--- src/rtl/crc_stream_check.sv ---
// crc_stream_check: serial CRC checker over a valid/ready stream with held result and saturating error count
module crc_stream_check #(
  parameter int N = 16,
  parameter int R = 7,
  parameter logic [R-1:0] DIV = 7'b1111011,
  parameter int W = 1,
  parameter int CW = 16
) (
  input  logic          clk,
  input  logic          rst,
  input  logic          clr,
  input  logic          in_valid,
  output logic          in_ready,
  input  logic [W-1:0]  in_data,
  output logic          out_valid,
  input  logic          out_ready,
  output logic [N-1:0]  out_data,
  output logic          out_error,
  output logic [R-2:0]  out_syn,
  output logic [CW-1:0] err_count
);
  localparam int L = N + R - 1;
  localparam int BEATS = L / W;
  localparam int BW = $clog2(BEATS + 1);
  localparam logic [0:0] COLLECT = 1'b0;
  localparam logic [0:0] HOLD = 1'b1;
  logic [0:0] state;
  logic [BW-1:0] cnt;
  logic [R-2:0] rem, rem_n;
  logic [R-1:0] t;
  logic [L-W-1:0] sh;
  logic [L-1:0] sh_n;
  logic last;
  if ((L % W) != 0 || DIV[R-1] != 1'b1) begin : g_chk
    $error("crc_stream_check: L must be divisible by W and DIV[R-1] must be 1");
  end
  assign in_ready = state == COLLECT;
  assign out_valid = state == HOLD;
  assign sh_n = {sh, in_data};
  assign last = cnt == BW'(BEATS - 1);
  always_comb begin
    rem_n = rem;
    t = '0;
    for (int i = W - 1; i >= 0; i--) begin
      t = {rem_n, in_data[i]};
      t = t[R-1] ? t ^ DIV : t;
      rem_n = t[R-2:0];
    end
  end
  always_ff @(posedge clk or posedge rst) begin
    if (rst) begin
      state <= COLLECT;
      cnt <= '0;
      rem <= '0;
      sh <= '0;
      out_data <= '0;
      out_error <= 1'b0;
      out_syn <= '0;
      err_count <= '0;
    end else if (clr) begin
      state <= COLLECT;
      cnt <= '0;
      rem <= '0;
      err_count <= '0;
    end else if (state == COLLECT) begin
      if (in_valid) begin
        sh <= sh_n[L-W-1:0];
        rem <= last ? '0 : rem_n;
        cnt <= last ? '0 : cnt + 1'b1;
        if (last) begin
          out_data <= sh_n[L-1:R-1];
          out_syn <= rem_n;
          out_error <= |rem_n;
          state <= HOLD;
        end
      end
    end else if (out_ready) begin
      state <= COLLECT;
      if (out_error && !(&err_count)) err_count <= err_count + 1'b1;
    end
  end
endmodule

--- config.mk ---
export PLATFORM = asap7
export DESIGN_NAME = crc_stream_check
export DESIGN_NICKNAME = d
export VERILOG_FILES = /design/src/rtl/crc_stream_check.sv
export SDC_FILE = /design/constraint.sdc
export NUM_CORES = 1
export LEC_CHECK = 0
export BUFFER_PORTS_ARGS = -buffer_cell BUFx4_ASAP7_75t_R
export CORE_ASPECT_RATIO = 0.6
export CORE_MARGIN = 2
export CORE_UTILIZATION = 50
export CORNER = TC
export DETAILED_ROUTE_END_ITERATION = 16
export PLACE_DENSITY = 0.71
export SYNTH_ARGS = -nofsm -noshare
export SYNTH_HDL_FRONTEND = slang
export SYNTH_SLANG_ARGS = --single-unit
--- constraint.sdc ---
# times in ps, capacitances in fF
create_clock -name clk -period 950 [get_ports clk]
set_clock_uncertainty 15 [all_clocks]
set_input_delay 47.5 -clock clk [delete_from_list [all_inputs] [get_ports clk]]
set_output_delay 47.5 -clock clk [all_outputs]
set_load 2 [all_outputs]
=== Yosys cells after proc, flatten, opt, wreduce, memory -nomap -nowiden ===
Cells that the tools add are included.

* Shift operators: 0
* Order comparisons: 0
* Reductions and logical operators: 12
* $add $sub $neg: 2
* Divide/modulo/power cells: 0
* Multipliers: 0
* Muxes and demuxes: 18
* Bitwise gates (word level): 3
* Equal/unequal tests: 2

{| class="wikitable"
|+ Operators by type and width
! kind !! count
|-
| 2-to-1 mux 16 bit || 4
|-
| 2-to-1 mux 6 bit || 5
|-
| 2-to-1 mux 5 bit || 4
|-
| adder 16 x 1 -> 16 bit (second input constant) || 1
|-
| AND reduction 16 bit || 1
|-
| nonzero test 2 bit || 4
|-
| AND reduction 3 bit || 2
|-
| OR reduction 6 bit || 1
|-
| adder 5 x 1 -> 5 bit (second input constant) || 1
|-
| == test 5 bit (second input constant) || 1
|-
| 2-to-1 mux 1 bit || 5
|-
| inverter 5 bit || 1
|-
| AND reduction 4 bit || 1
|-
| inequality test 2 bit (second input constant) || 1
|-
| inverter 1 bit || 2
|-
| AND reduction 2 bit || 1
|-
| logical AND 1 bit || 1
|-
| logical NOT 1 bit || 1
|}

* ROM bits: 0
* Memories kept: 0
* Bits in latches: 0
* Output and inout bits: 41
* Logic and storage cells: 45
* Bits of input ports: 6
* Bits in writable memories: 0
* Bits in registers: 72

=== Logic depth before layout (Yosys ltp) ===
Gate-level depths: netlist of run 1.

* Word-level depth: 7
* Depth in mapped cells: 7
* Gate-level depth less buffers: 5

=== Worst setup path before layout of run 1 ===
Ideal clock, no wire load.

* Kind: flip-flop to flip-flop
* Start: register err_count[2]
* End: register err_count[14]
* Setup slack: 620.9 ps
* Required time: 926.5 ps
* Setup time: 8.5 ps
* Arrival: 305.6 ps
* Cell stages (with the launch flop): 7
* Path buffers: 1
* Clock period less this slack: 329.1 ps
* Cell sequence: DFFASRHQNx1 -> OR5x1 -> BUFx6f -> OR2x6 -> OR4x1 -> OR5x1 -> OA211x2

* Word-level cells in the longest chain between the ends: 5
* Elaborated cells between the ends (all ways): 10
* Those cells by class: 1 x add/sub; 4 x mux; 5 x reduce/logical

{| class="wikitable"
|+ RTL lines
! element !! RTL line !! source
|-
| start: declaration || 20 || <nowiki>output logic [CW-1:0] err_count</nowiki>
|-
| start signal: assignment || 79 || <nowiki>if (out_error && !(&err_count)) err_count <= err_count + 1'b1;</nowiki>
|-
| adder 16 x 1 -> 16 bit / AND reduction 16 bit (equally long branches) || 79 ||
|-
| 2-to-1 mux 16 bit / logical NOT 1 bit (equally long branches) || 79 ||
|-
| 2-to-1 mux 16 bit / logical AND 1 bit (equally long branches) || 77, 79 ||
|-
| 2-to-1 mux 16 bit / nonzero test 2 bit (equally long branches) || -- ||
|-
| 2-to-1 mux 16 bit / AND reduction 3 bit (equally long branches) || -- ||
|}

Several ways; a longest one is shown, not always the timed one. The select of a mux whose other input is x is not followed.
A chain may end at the register's enable or synchronous reset.

=== Final worst setup path of run 1 ===
* Start: register state, in the netlist out_valid
* End: register out_syn[1]

* Word-level cells in the longest chain between the ends: 2

{| class="wikitable"
|+ RTL lines
! element !! RTL line !! source
|-
| start: declaration || 27 || <nowiki>logic [0:0] state;</nowiki>
|-
| start signal: assignment || 52 || <nowiki>state <= COLLECT;</nowiki>
|-
| start signal: assignment || 61 || <nowiki>state <= COLLECT;</nowiki>
|-
| start signal: assignment || 74 || <nowiki>state <= HOLD;</nowiki>
|-
| inverter 1 bit (no source line) || -- ||
|-
| AND reduction 4 bit (no source line) || -- ||
|-
| end signal: assignment || 72 || <nowiki>out_syn <= rem_n;</nowiki>
|-
| end: declaration || 19 || <nowiki>output logic [R-2:0] out_syn,</nowiki>
|}

No other way between the ends.

==> run_summary.xml, run 1 <==
<?xml version="1.0" encoding="UTF-8"?>
<metrics>
  <group name="place">
    <metric name="post-dp-hpwl" unit="um">639</metric>
    <metric name="place.gp.congestion" unit="">0.554</metric>
    <metric name="port_buffers" unit="">46</metric>
    <metric name="place_area" unit="um2">58.6</metric>
  </group>
  <group name="cells_and_area">
    <metric name="num-fill-cells" unit="">518</metric>
    <metric name="area_delta_synth_final" unit="%">20.7</metric>
    <metric name="multi_input_area" unit="um2">19.5</metric>
    <metric name="fin_nets" unit="">445</metric>
    <metric name="final_cell_mix" unit="">DFFASRHQNx1, TIEHIx1, BUFx4</metric>
    <metric name="drive_gt1_share" unit="%">32.7</metric>
    <metric name="sequential_cell_area" unit="um2">27.3</metric>
    <metric name="stdcell_area" unit="um2">60.6</metric>
    <metric name="antenna_cells" unit="">0</metric>
  </group>
  <group name="worst_setup_path">
    <metric name="worstPathRequired" unit="ps">981</metric>
    <metric name="setup.worst_path.start" unit="">out_valid</metric>
    <metric name="critical_path.startpoint_type" unit="">flop</metric>
    <metric name="crit_top_cell" unit="">NAND2x1</metric>
    <metric name="r2r_end" unit="">out_syn[1]</metric>
    <metric name="critPathCapture" unit="">out_syn[1]</metric>
    <metric name="worst-r2r-cell-count" unit="">6</metric>
    <metric name="worstPathMaxFanout" unit="">43</metric>
    <metric name="worst-path-buf-inv" unit="">1</metric>
    <metric name="cp_cell_sequence" unit="">NAND2x1, OR2x2, NOR2x1, BUFx3, NAND2x1, OA21x2</metric>
    <metric name="critical_path.slowest_cell" unit="">DFFASRHQNx1</metric>
    <metric name="kind_of_cell_with_the_highest_combined_delay_on_the_critical_path" unit="">simple AND/OR/NAND/NOR gates</metric>
    <metric name="cpPeakStageDelay" unit="ps">80</metric>
    <metric name="worst_ep_arrival_time" unit="ps">425</metric>
    <metric name="regToRegStartpoint" unit="">out_valid</metric>
    <metric name="crit_type" unit="">flop to flop</metric>
    <metric name="r2r_slack" unit="ps">556</metric>
    <metric name="end_kind" unit="">flop</metric>
    <metric name="critical_path_cell_count" unit="">6</metric>
  </group>
  <group name="grt">
    <metric name="maximum_number_of_pins_on_one_net_before_global_route_repair" unit="">73</metric>
    <metric name="gr-usage-all-layers" unit="%">5.45</metric>
    <metric name="grt_ovf" unit="">0</metric>
    <metric name="grt_pass1_vias" unit="">2740</metric>
    <metric name="grt_first_pass_wirelength" unit="mm">1.38</metric>
  </group>
  <group name="detailed_routing">
    <metric name="drt_iter0_drc" unit="">100</metric>
    <metric name="wl_per_cell" unit="um">1.73</metric>
    <metric name="wl_m3" unit="um">386</metric>
    <metric name="routed-via-count" unit="">3161</metric>
    <metric name="m4_length" unit="um">81</metric>
    <metric name="route.layer.m2.wl" unit="um">368</metric>
    <metric name="post-route-drc-count" unit="">0</metric>
    <metric name="drt.antenna.violating_nets" unit="">0</metric>
    <metric name="detailed_route_vias_per_instance" unit="">6.32</metric>
    <metric name="firstDrtPassIters" unit="">3</metric>
    <metric name="finalWirelength" unit="um">865</metric>
  </group>
  <group name="logic_synthesis">
    <metric name="yosys.area.top_type" unit="">DFFASRHQNx1</metric>
    <metric name="syn-cell-area" unit="um2">50.2</metric>
    <metric name="synth_top_cells_by_area" unit="">DFFASRHQNx1, OA21x2, AOI21x1, AND2x2, NAND2x1</metric>
    <metric name="post_synthesis_sequential_element_count" unit="">72</metric>
    <metric name="yosys.area.top_type_share" unit="%">54.4</metric>
    <metric name="post_synth_num_cell_types" unit="">29</metric>
    <metric name="seq_area_frac_synth" unit="%">54.4</metric>
    <metric name="async_reset_ff_share" unit="%">100</metric>
    <metric name="synthCells" unit="">322</metric>
    <metric name="dominantRegCellSynth" unit="">DFFASRHQNx1</metric>
    <metric name="yosys_warnings" unit="">1</metric>
    <metric name="synthesis.area_per_instance" unit="um2">0.156</metric>
  </group>
  <group name="die">
    <metric name="start_util" unit="%">51.7</metric>
    <metric name="overall_die_height" unit="um">11.8</metric>
    <metric name="io_pins" unit="">47</metric>
    <metric name="dieArea" unit="um2">199</metric>
    <metric name="std_cell_rows" unit="">28</metric>
    <metric name="die_x" unit="um">16.9</metric>
    <metric name="design.core.area" unit="um2">97.2</metric>
  </group>
  <group name="timing">
    <metric name="timing_hold_violations_final" unit="">0</metric>
    <metric name="layout_worst_path_cycle_share" unit="%">41.5</metric>
    <metric name="worst_slew_pin_slew" unit="ps">251</metric>
    <metric name="clock.fmax" unit="GHz">2.54</metric>
    <metric name="final_max_slew_viols" unit="">0</metric>
    <metric name="rsz0062_at_grt" unit="">no</metric>
    <metric name="totalNegativeSetupSlack" unit="ps">0</metric>
    <metric name="report.final.setup_viol" unit="">0</metric>
    <metric name="layout_min_cycle_time" unit="ps">394</metric>
    <metric name="slew-limit-headroom" unit="%">21.5</metric>
  </group>
  <group name="status">
    <metric name="run_status" unit="">finished, final reports clean</metric>
  </group>
  <group name="pwr">
    <metric name="finalPower" unit="W">0.000149</metric>
    <metric name="vdd_ir_drop_max" unit="mV">0.733</metric>
    <metric name="power_dens_cells" unit="nW/um2">2460</metric>
    <metric name="total_leakage_power" unit="nW">48.9</metric>
  </group>
  <group name="clock_network">
    <metric name="clock_tree_root_driver_cell" unit="">BUFx4</metric>
    <metric name="cts_resized" unit="">0</metric>
    <metric name="cts-buffers-inserted" unit="">9</metric>
    <metric name="clock-sinks" unit="">72</metric>
    <metric name="clk_pin_slew_worst_paths" unit="ps">23</metric>
    <metric name="cts_max_level" unit="">3</metric>
    <metric name="tritoncts" unit="">done</metric>
    <metric name="clock_latency" unit="ps">63</metric>
    <metric name="cts.path.max_buffers" unit="">2</metric>
  </group>
  <group name="hold_path">
    <metric name="hp-class" unit="">input port to flop</metric>
    <metric name="hold_path_depth" unit="">3</metric>
  </group>
  <group name="run">
    <metric name="timing.max_cap.violations" unit="">0</metric>
  </group>
</metrics>
state kept, by name, indices dropped and copies added, names as in the netlist:
| name | count |
|---|---|
| out_data | 16 |
| out_error | 1 |
| out_valid | 1 |
| rem | 6 |
| err_count | 16 |
| cnt | 5 |
| sh | 21 |
| out_syn | 6 |
routing by layer:
metal  GRT usage [%]  vias to the layer above  share of wire (%)
M5              1.47                        0                3.4
M2              13.3                     1742                 43
M7                 0                        -                  0
M6                 0                        0                  0
M4              2.43                       49                9.4
M1                 -                     1206                  -
M3              9.60                      164                 45
cell usage after synthesis (3+ instances only):
master and number:
AND2x2 29, AND3x1 3, AND4x1 4, AO21x1 7, AOI21x1 24, BUFx2 14, DFFASRHQNx1 72, INVx1 49
NAND2x1 27, NOR2x1 7, OA211x2 3, OA21x2 28, OAI21x1 3, OAI22x1 6, OR3x1 8, OR4x1 7
OR5x1 5, XNOR2x2 9, XOR2x2 4
worst min-delay path: stages:
cell and delay [ps]:
BUFx2 13, BUFx4 31, AOI21x1 11
cell type report:
| class | instances | area share [%] |
|---|---|---|
| clock inverters | 4 | 0.481 |
| well taps | 56 | 2.70 |
| tie cells | 72 | 5.20 |
| flip-flops and latches | 72 | 45.1 |
| inverters | 49 | 3.56 |
| repair buffers | 51 | 8.40 |
| clock buffers | 12 | 2.48 |
| multi-input cells | 184 | 32.1 |
per-stage QoR:
| step | util [%] | hold WS, ps | setup WS, ps | cells |
|---|---|---|---|---|
| final | 62.3 | 8.22 | 556 | 500 |
| after CTS | 62.3 | 1.45 | 565 | 499 |
| after floorplan | - | 40.3 | 621 | 393 |
| after detailed placement | 60.3 | 42.4 | 567 | 481 |
| after global routing | 62.3 | 5.62 | 542 | 500 |
| after global placement | 60.3 | 41.8 | 571 | 481 |
timing repair:
item                                   in CTS  in global routing
hold buffers                                2                  1
setup buffers                               0                  0
endpoints found under the hold margin       6                  1
how the worst min path moves through the flow:
| stage | start | end | slack (ps) |
|---|---|---|---|
| 6_report | clr | err_count[12] | 8 |
| 5_1_grt | clr | err_count[12] | 6 |
| 4_1_cts | in_data | sh[0] | 1 |
| 3_5_place_dp | sh[2] | sh[2] | 42 |
| 3_3_place_gp | sh[3] | sh[3] | 42 |
| 2_1_floorplan | sh[1] | sh[1] | 40 |
kinds of logic after synthesis:
group                  count (synthesis)  synth area share (%)
other                                  1                0.0871
XOR/XNOR                              13                  4.15
flip-flops                            72                  54.4
buffers and inverters                 65                  6.77
AO/OA/AOI/OAI                         72                  16.0
AND/OR/NAND/NOR                       99                  18.6
where the power goes:
group          internal, W  switching [W]  leakage [nW]   total, W
clock            0.0000309      0.0000312          2.23  0.0000621
combinational   0.00000593     0.00000953          35.1  0.0000155
sequential       0.0000665     0.00000476          11.6  0.0000713
total             0.000103      0.0000455          48.9   0.000149
(Power assumes the default switching activity.)
==> run 2, diff against run 1 <==
- PLACE_DENSITY: 0.71 -> 0.73
- clock period: 950 -> 360 ps (I/O delays scaled with it)
==> run 2 against run 1 <==
The run now ends with negative hold slack unresolved; via count rose by 4.5%; critical path type unchanged; die area is the same; global-route usage increased by 0.35 points; largest cell class unchanged; routed wire length increased by 5.2%; final area increased by 2.2%; sequential power rose to 2.6 times the previous value; sequential share of layout area decreased by 0.97 points; worst hold slack worse by 9.6 ps; register-to-register slack got worse by 550 ps.
==> run_summary.xml, run 2 (synthesis results as in run 1) <==
<?xml version="1.0" encoding="UTF-8"?>
<metrics>
  <group name="worst_setup_path">
    <metric name="critical_path.startpoint_type" unit="">flop</metric>
    <metric name="worst-r2r-cell-count" unit="">5</metric>
    <metric name="setup.worst_path.start" unit="">err_count[1]</metric>
    <metric name="r2r_slack" unit="ps">8</metric>
    <metric name="end_kind" unit="">flop</metric>
    <metric name="worst_ep_arrival_time" unit="ps">395</metric>
    <metric name="cp_cell_sequence" unit="">OR5x2, OR2x6, OR4x1, OR5x1, OA211x2</metric>
    <metric name="worstPathMaxFanout" unit="">7</metric>
    <metric name="regToRegStartpoint" unit="">err_count[1]</metric>
    <metric name="critical_path.slowest_cell" unit="">DFFASRHQNx1</metric>
    <metric name="r2r_end" unit="">err_count[14]</metric>
    <metric name="crit_type" unit="">flop to flop</metric>
    <metric name="worstPathRequired" unit="ps">403</metric>
    <metric name="cpPeakStageDelay" unit="ps">73</metric>
  </group>
  <group name="die">
    <metric name="die_x" unit="um">16.9</metric>
    <metric name="io_pins" unit="">47</metric>
    <metric name="design.core.area" unit="um2">97.2</metric>
    <metric name="std_cell_rows" unit="">28</metric>
    <metric name="overall_die_height" unit="um">11.8</metric>
    <metric name="dieArea" unit="um2">199</metric>
    <metric name="start_util" unit="%">51.7</metric>
  </group>
  <group name="place">
    <metric name="place_area" unit="um2">59.5</metric>
    <metric name="place.gp.congestion" unit="">0.600</metric>
    <metric name="post-dp-hpwl" unit="um">652</metric>
    <metric name="port_buffers" unit="">46</metric>
  </group>
  <group name="timing">
    <metric name="totalNegativeSetupSlack" unit="ps">0</metric>
    <metric name="worst_hold_slack" unit="ps">-1.34</metric>
    <metric name="worst_slew_pin_slew" unit="ps">179</metric>
    <metric name="report.final.setup_viol" unit="">0</metric>
    <metric name="timing_hold_violations_final" unit="">2</metric>
    <metric name="final_max_slew_viols" unit="">0</metric>
    <metric name="slew-limit-headroom" unit="%">44.1</metric>
    <metric name="layout_worst_path_cycle_share" unit="%">97.8</metric>
    <metric name="layout_min_cycle_time" unit="ps">352</metric>
    <metric name="rsz0062_at_grt" unit="">no</metric>
    <metric name="clock.fmax" unit="GHz">2.84</metric>
  </group>
  <group name="cells_and_area">
    <metric name="max_ffs_per_register" unit="">21</metric>
    <metric name="sequential_cell_area" unit="um2">27.3</metric>
    <metric name="reg.largest.list" unit="">sh: 21 flops, err_count: 16 flops, out_data: 16 flops</metric>
    <metric name="multi_input_area" unit="um2">19.5</metric>
    <metric name="reg_with_most_ffs" unit="">sh</metric>
    <metric name="fin_nets" unit="">460</metric>
    <metric name="final_cell_mix" unit="">DFFASRHQNx1, TIEHIx1, BUFx4</metric>
    <metric name="drive_gt1_share" unit="%">35.1</metric>
    <metric name="stdcell_area" unit="um2">61.9</metric>
    <metric name="antenna_cells" unit="">0</metric>
    <metric name="area_delta_synth_final" unit="%">23.3</metric>
    <metric name="num-fill-cells" unit="">518</metric>
  </group>
  <group name="clock_network">
    <metric name="tritoncts" unit="">done</metric>
    <metric name="clock-sinks" unit="">72</metric>
    <metric name="clk_pin_slew_worst_paths" unit="ps">23</metric>
    <metric name="cts-buffers-inserted" unit="">9</metric>
    <metric name="post-cts-setup-buffers" unit="">0</metric>
    <metric name="clock_latency" unit="ps">64</metric>
    <metric name="cts_max_level" unit="">3</metric>
    <metric name="clock_tree_root_driver_cell" unit="">BUFx4</metric>
    <metric name="cts.path.max_buffers" unit="">2</metric>
  </group>
  <group name="status">
    <metric name="run_status" unit="">complete, but fails checks</metric>
    <metric name="failing_checks" unit="">negative hold slack</metric>
  </group>
  <group name="grt">
    <metric name="maximum_number_of_pins_on_one_net_before_global_route_repair" unit="">73</metric>
    <metric name="gr-usage-all-layers" unit="%">5.80</metric>
    <metric name="grt_first_pass_wirelength" unit="mm">1.49</metric>
    <metric name="grt_pass1_vias" unit="">2980</metric>
    <metric name="grt_ovf" unit="">0</metric>
  </group>
  <group name="pwr">
    <metric name="power_dens_cells" unit="nW/um2">6350</metric>
    <metric name="vdd_ir_drop_max" unit="mV">1.75</metric>
    <metric name="total_leakage_power" unit="nW">51.3</metric>
  </group>
  <group name="detailed_routing">
    <metric name="post-route-drc-count" unit="">0</metric>
    <metric name="finalWirelength" unit="um">910</metric>
    <metric name="wl_per_cell" unit="um">1.77</metric>
    <metric name="routed-via-count" unit="">3304</metric>
    <metric name="drt.antenna.violating_nets" unit="">0</metric>
    <metric name="drt_iter0_drc" unit="">110</metric>
    <metric name="detailed_route_vias_per_instance" unit="">6.42</metric>
    <metric name="firstDrtPassIters" unit="">4</metric>
  </group>
  <group name="run">
    <metric name="timing.max_cap.violations" unit="">0</metric>
  </group>
  <group name="hold_path">
    <metric name="hp-class" unit="">input port to async pin</metric>
  </group>
</metrics>
## run 2: cell count changes in the layout (fill, tap and decap cells not counted), moves of 2 or more
cell	delta
BUFx3	+7
BUFx8	+2
BUFx10	-2
BUFx2	+6
INVx3	-2
BUFx6f	+2
INVx4	+2
## run 2: worst max-delay path, delay by kind of cell (launching register included)
family	cells	cell delay (ps)
simple gates	4	217
flops	1	73
compound gates	1	40
## run 2: how the worst max path moves through the flow
stage                                to  cells after the start
after CTS                 err_count[14]                      5
after floorplan           err_count[14]                      6
after global routing      err_count[14]                      5
after global placement    err_count[14]                      5
final                     err_count[14]                      5
after detailed placement  err_count[14]                      5
## run 2: area by class of cell
| type | instances | area share [%] |
|---|---|---|
| well taps | 56 | 2.64 |
| flip-flops and latches | 72 | 44.1 |
| clock inverters | 4 | 0.518 |
| clock buffers | 12 | 2.33 |
| tie cells | 72 | 5.09 |
| repair buffers | 66 | 10.4 |
| multi-input cells | 184 | 31.5 |
| inverters | 49 | 3.49 |
## run 2: per-layer routing
layer	share of wire (%)	wire (um)	global-route usage (%)
M5	3.5	32	1.83
M4	11	99	2.39
M2	40	366	14.2
M6	0	0	0
M3	45	412	10.1
M7	0	0	0
## run 2: repair_timing
action	CTS	global route
resized for setup	0	1
hold endpoints to repair	82	0
hold buffers	9	0
setup endpoints to repair	0	1
## run 2: per-stage QoR
stage	utilization (%)	setup slack [ps]	power (W)	instances
2_1_floorplan	-	30.9	0.000226	393
3_3_place_gp	61.2	18.7	0.000234	490
3_5_place_dp	61.2	13.4	0.000235	490
4_1_cts	63.7	8.40	0.000395	515
5_1_grt	63.7	1.78	0.000407	515
6_report	63.7	7.96	0.000393	515
## run 2: where the power goes
group | internal [W] | switching [W] | total [W] | leakage [nW]
logic | 0.0000172 | 0.0000259 | 0.0000431 | 37.6
clock network | 0.0000773 | 0.0000844 | 0.000162 | 2.15
registers | 0.000175 | 0.0000126 | 0.000188 | 11.6
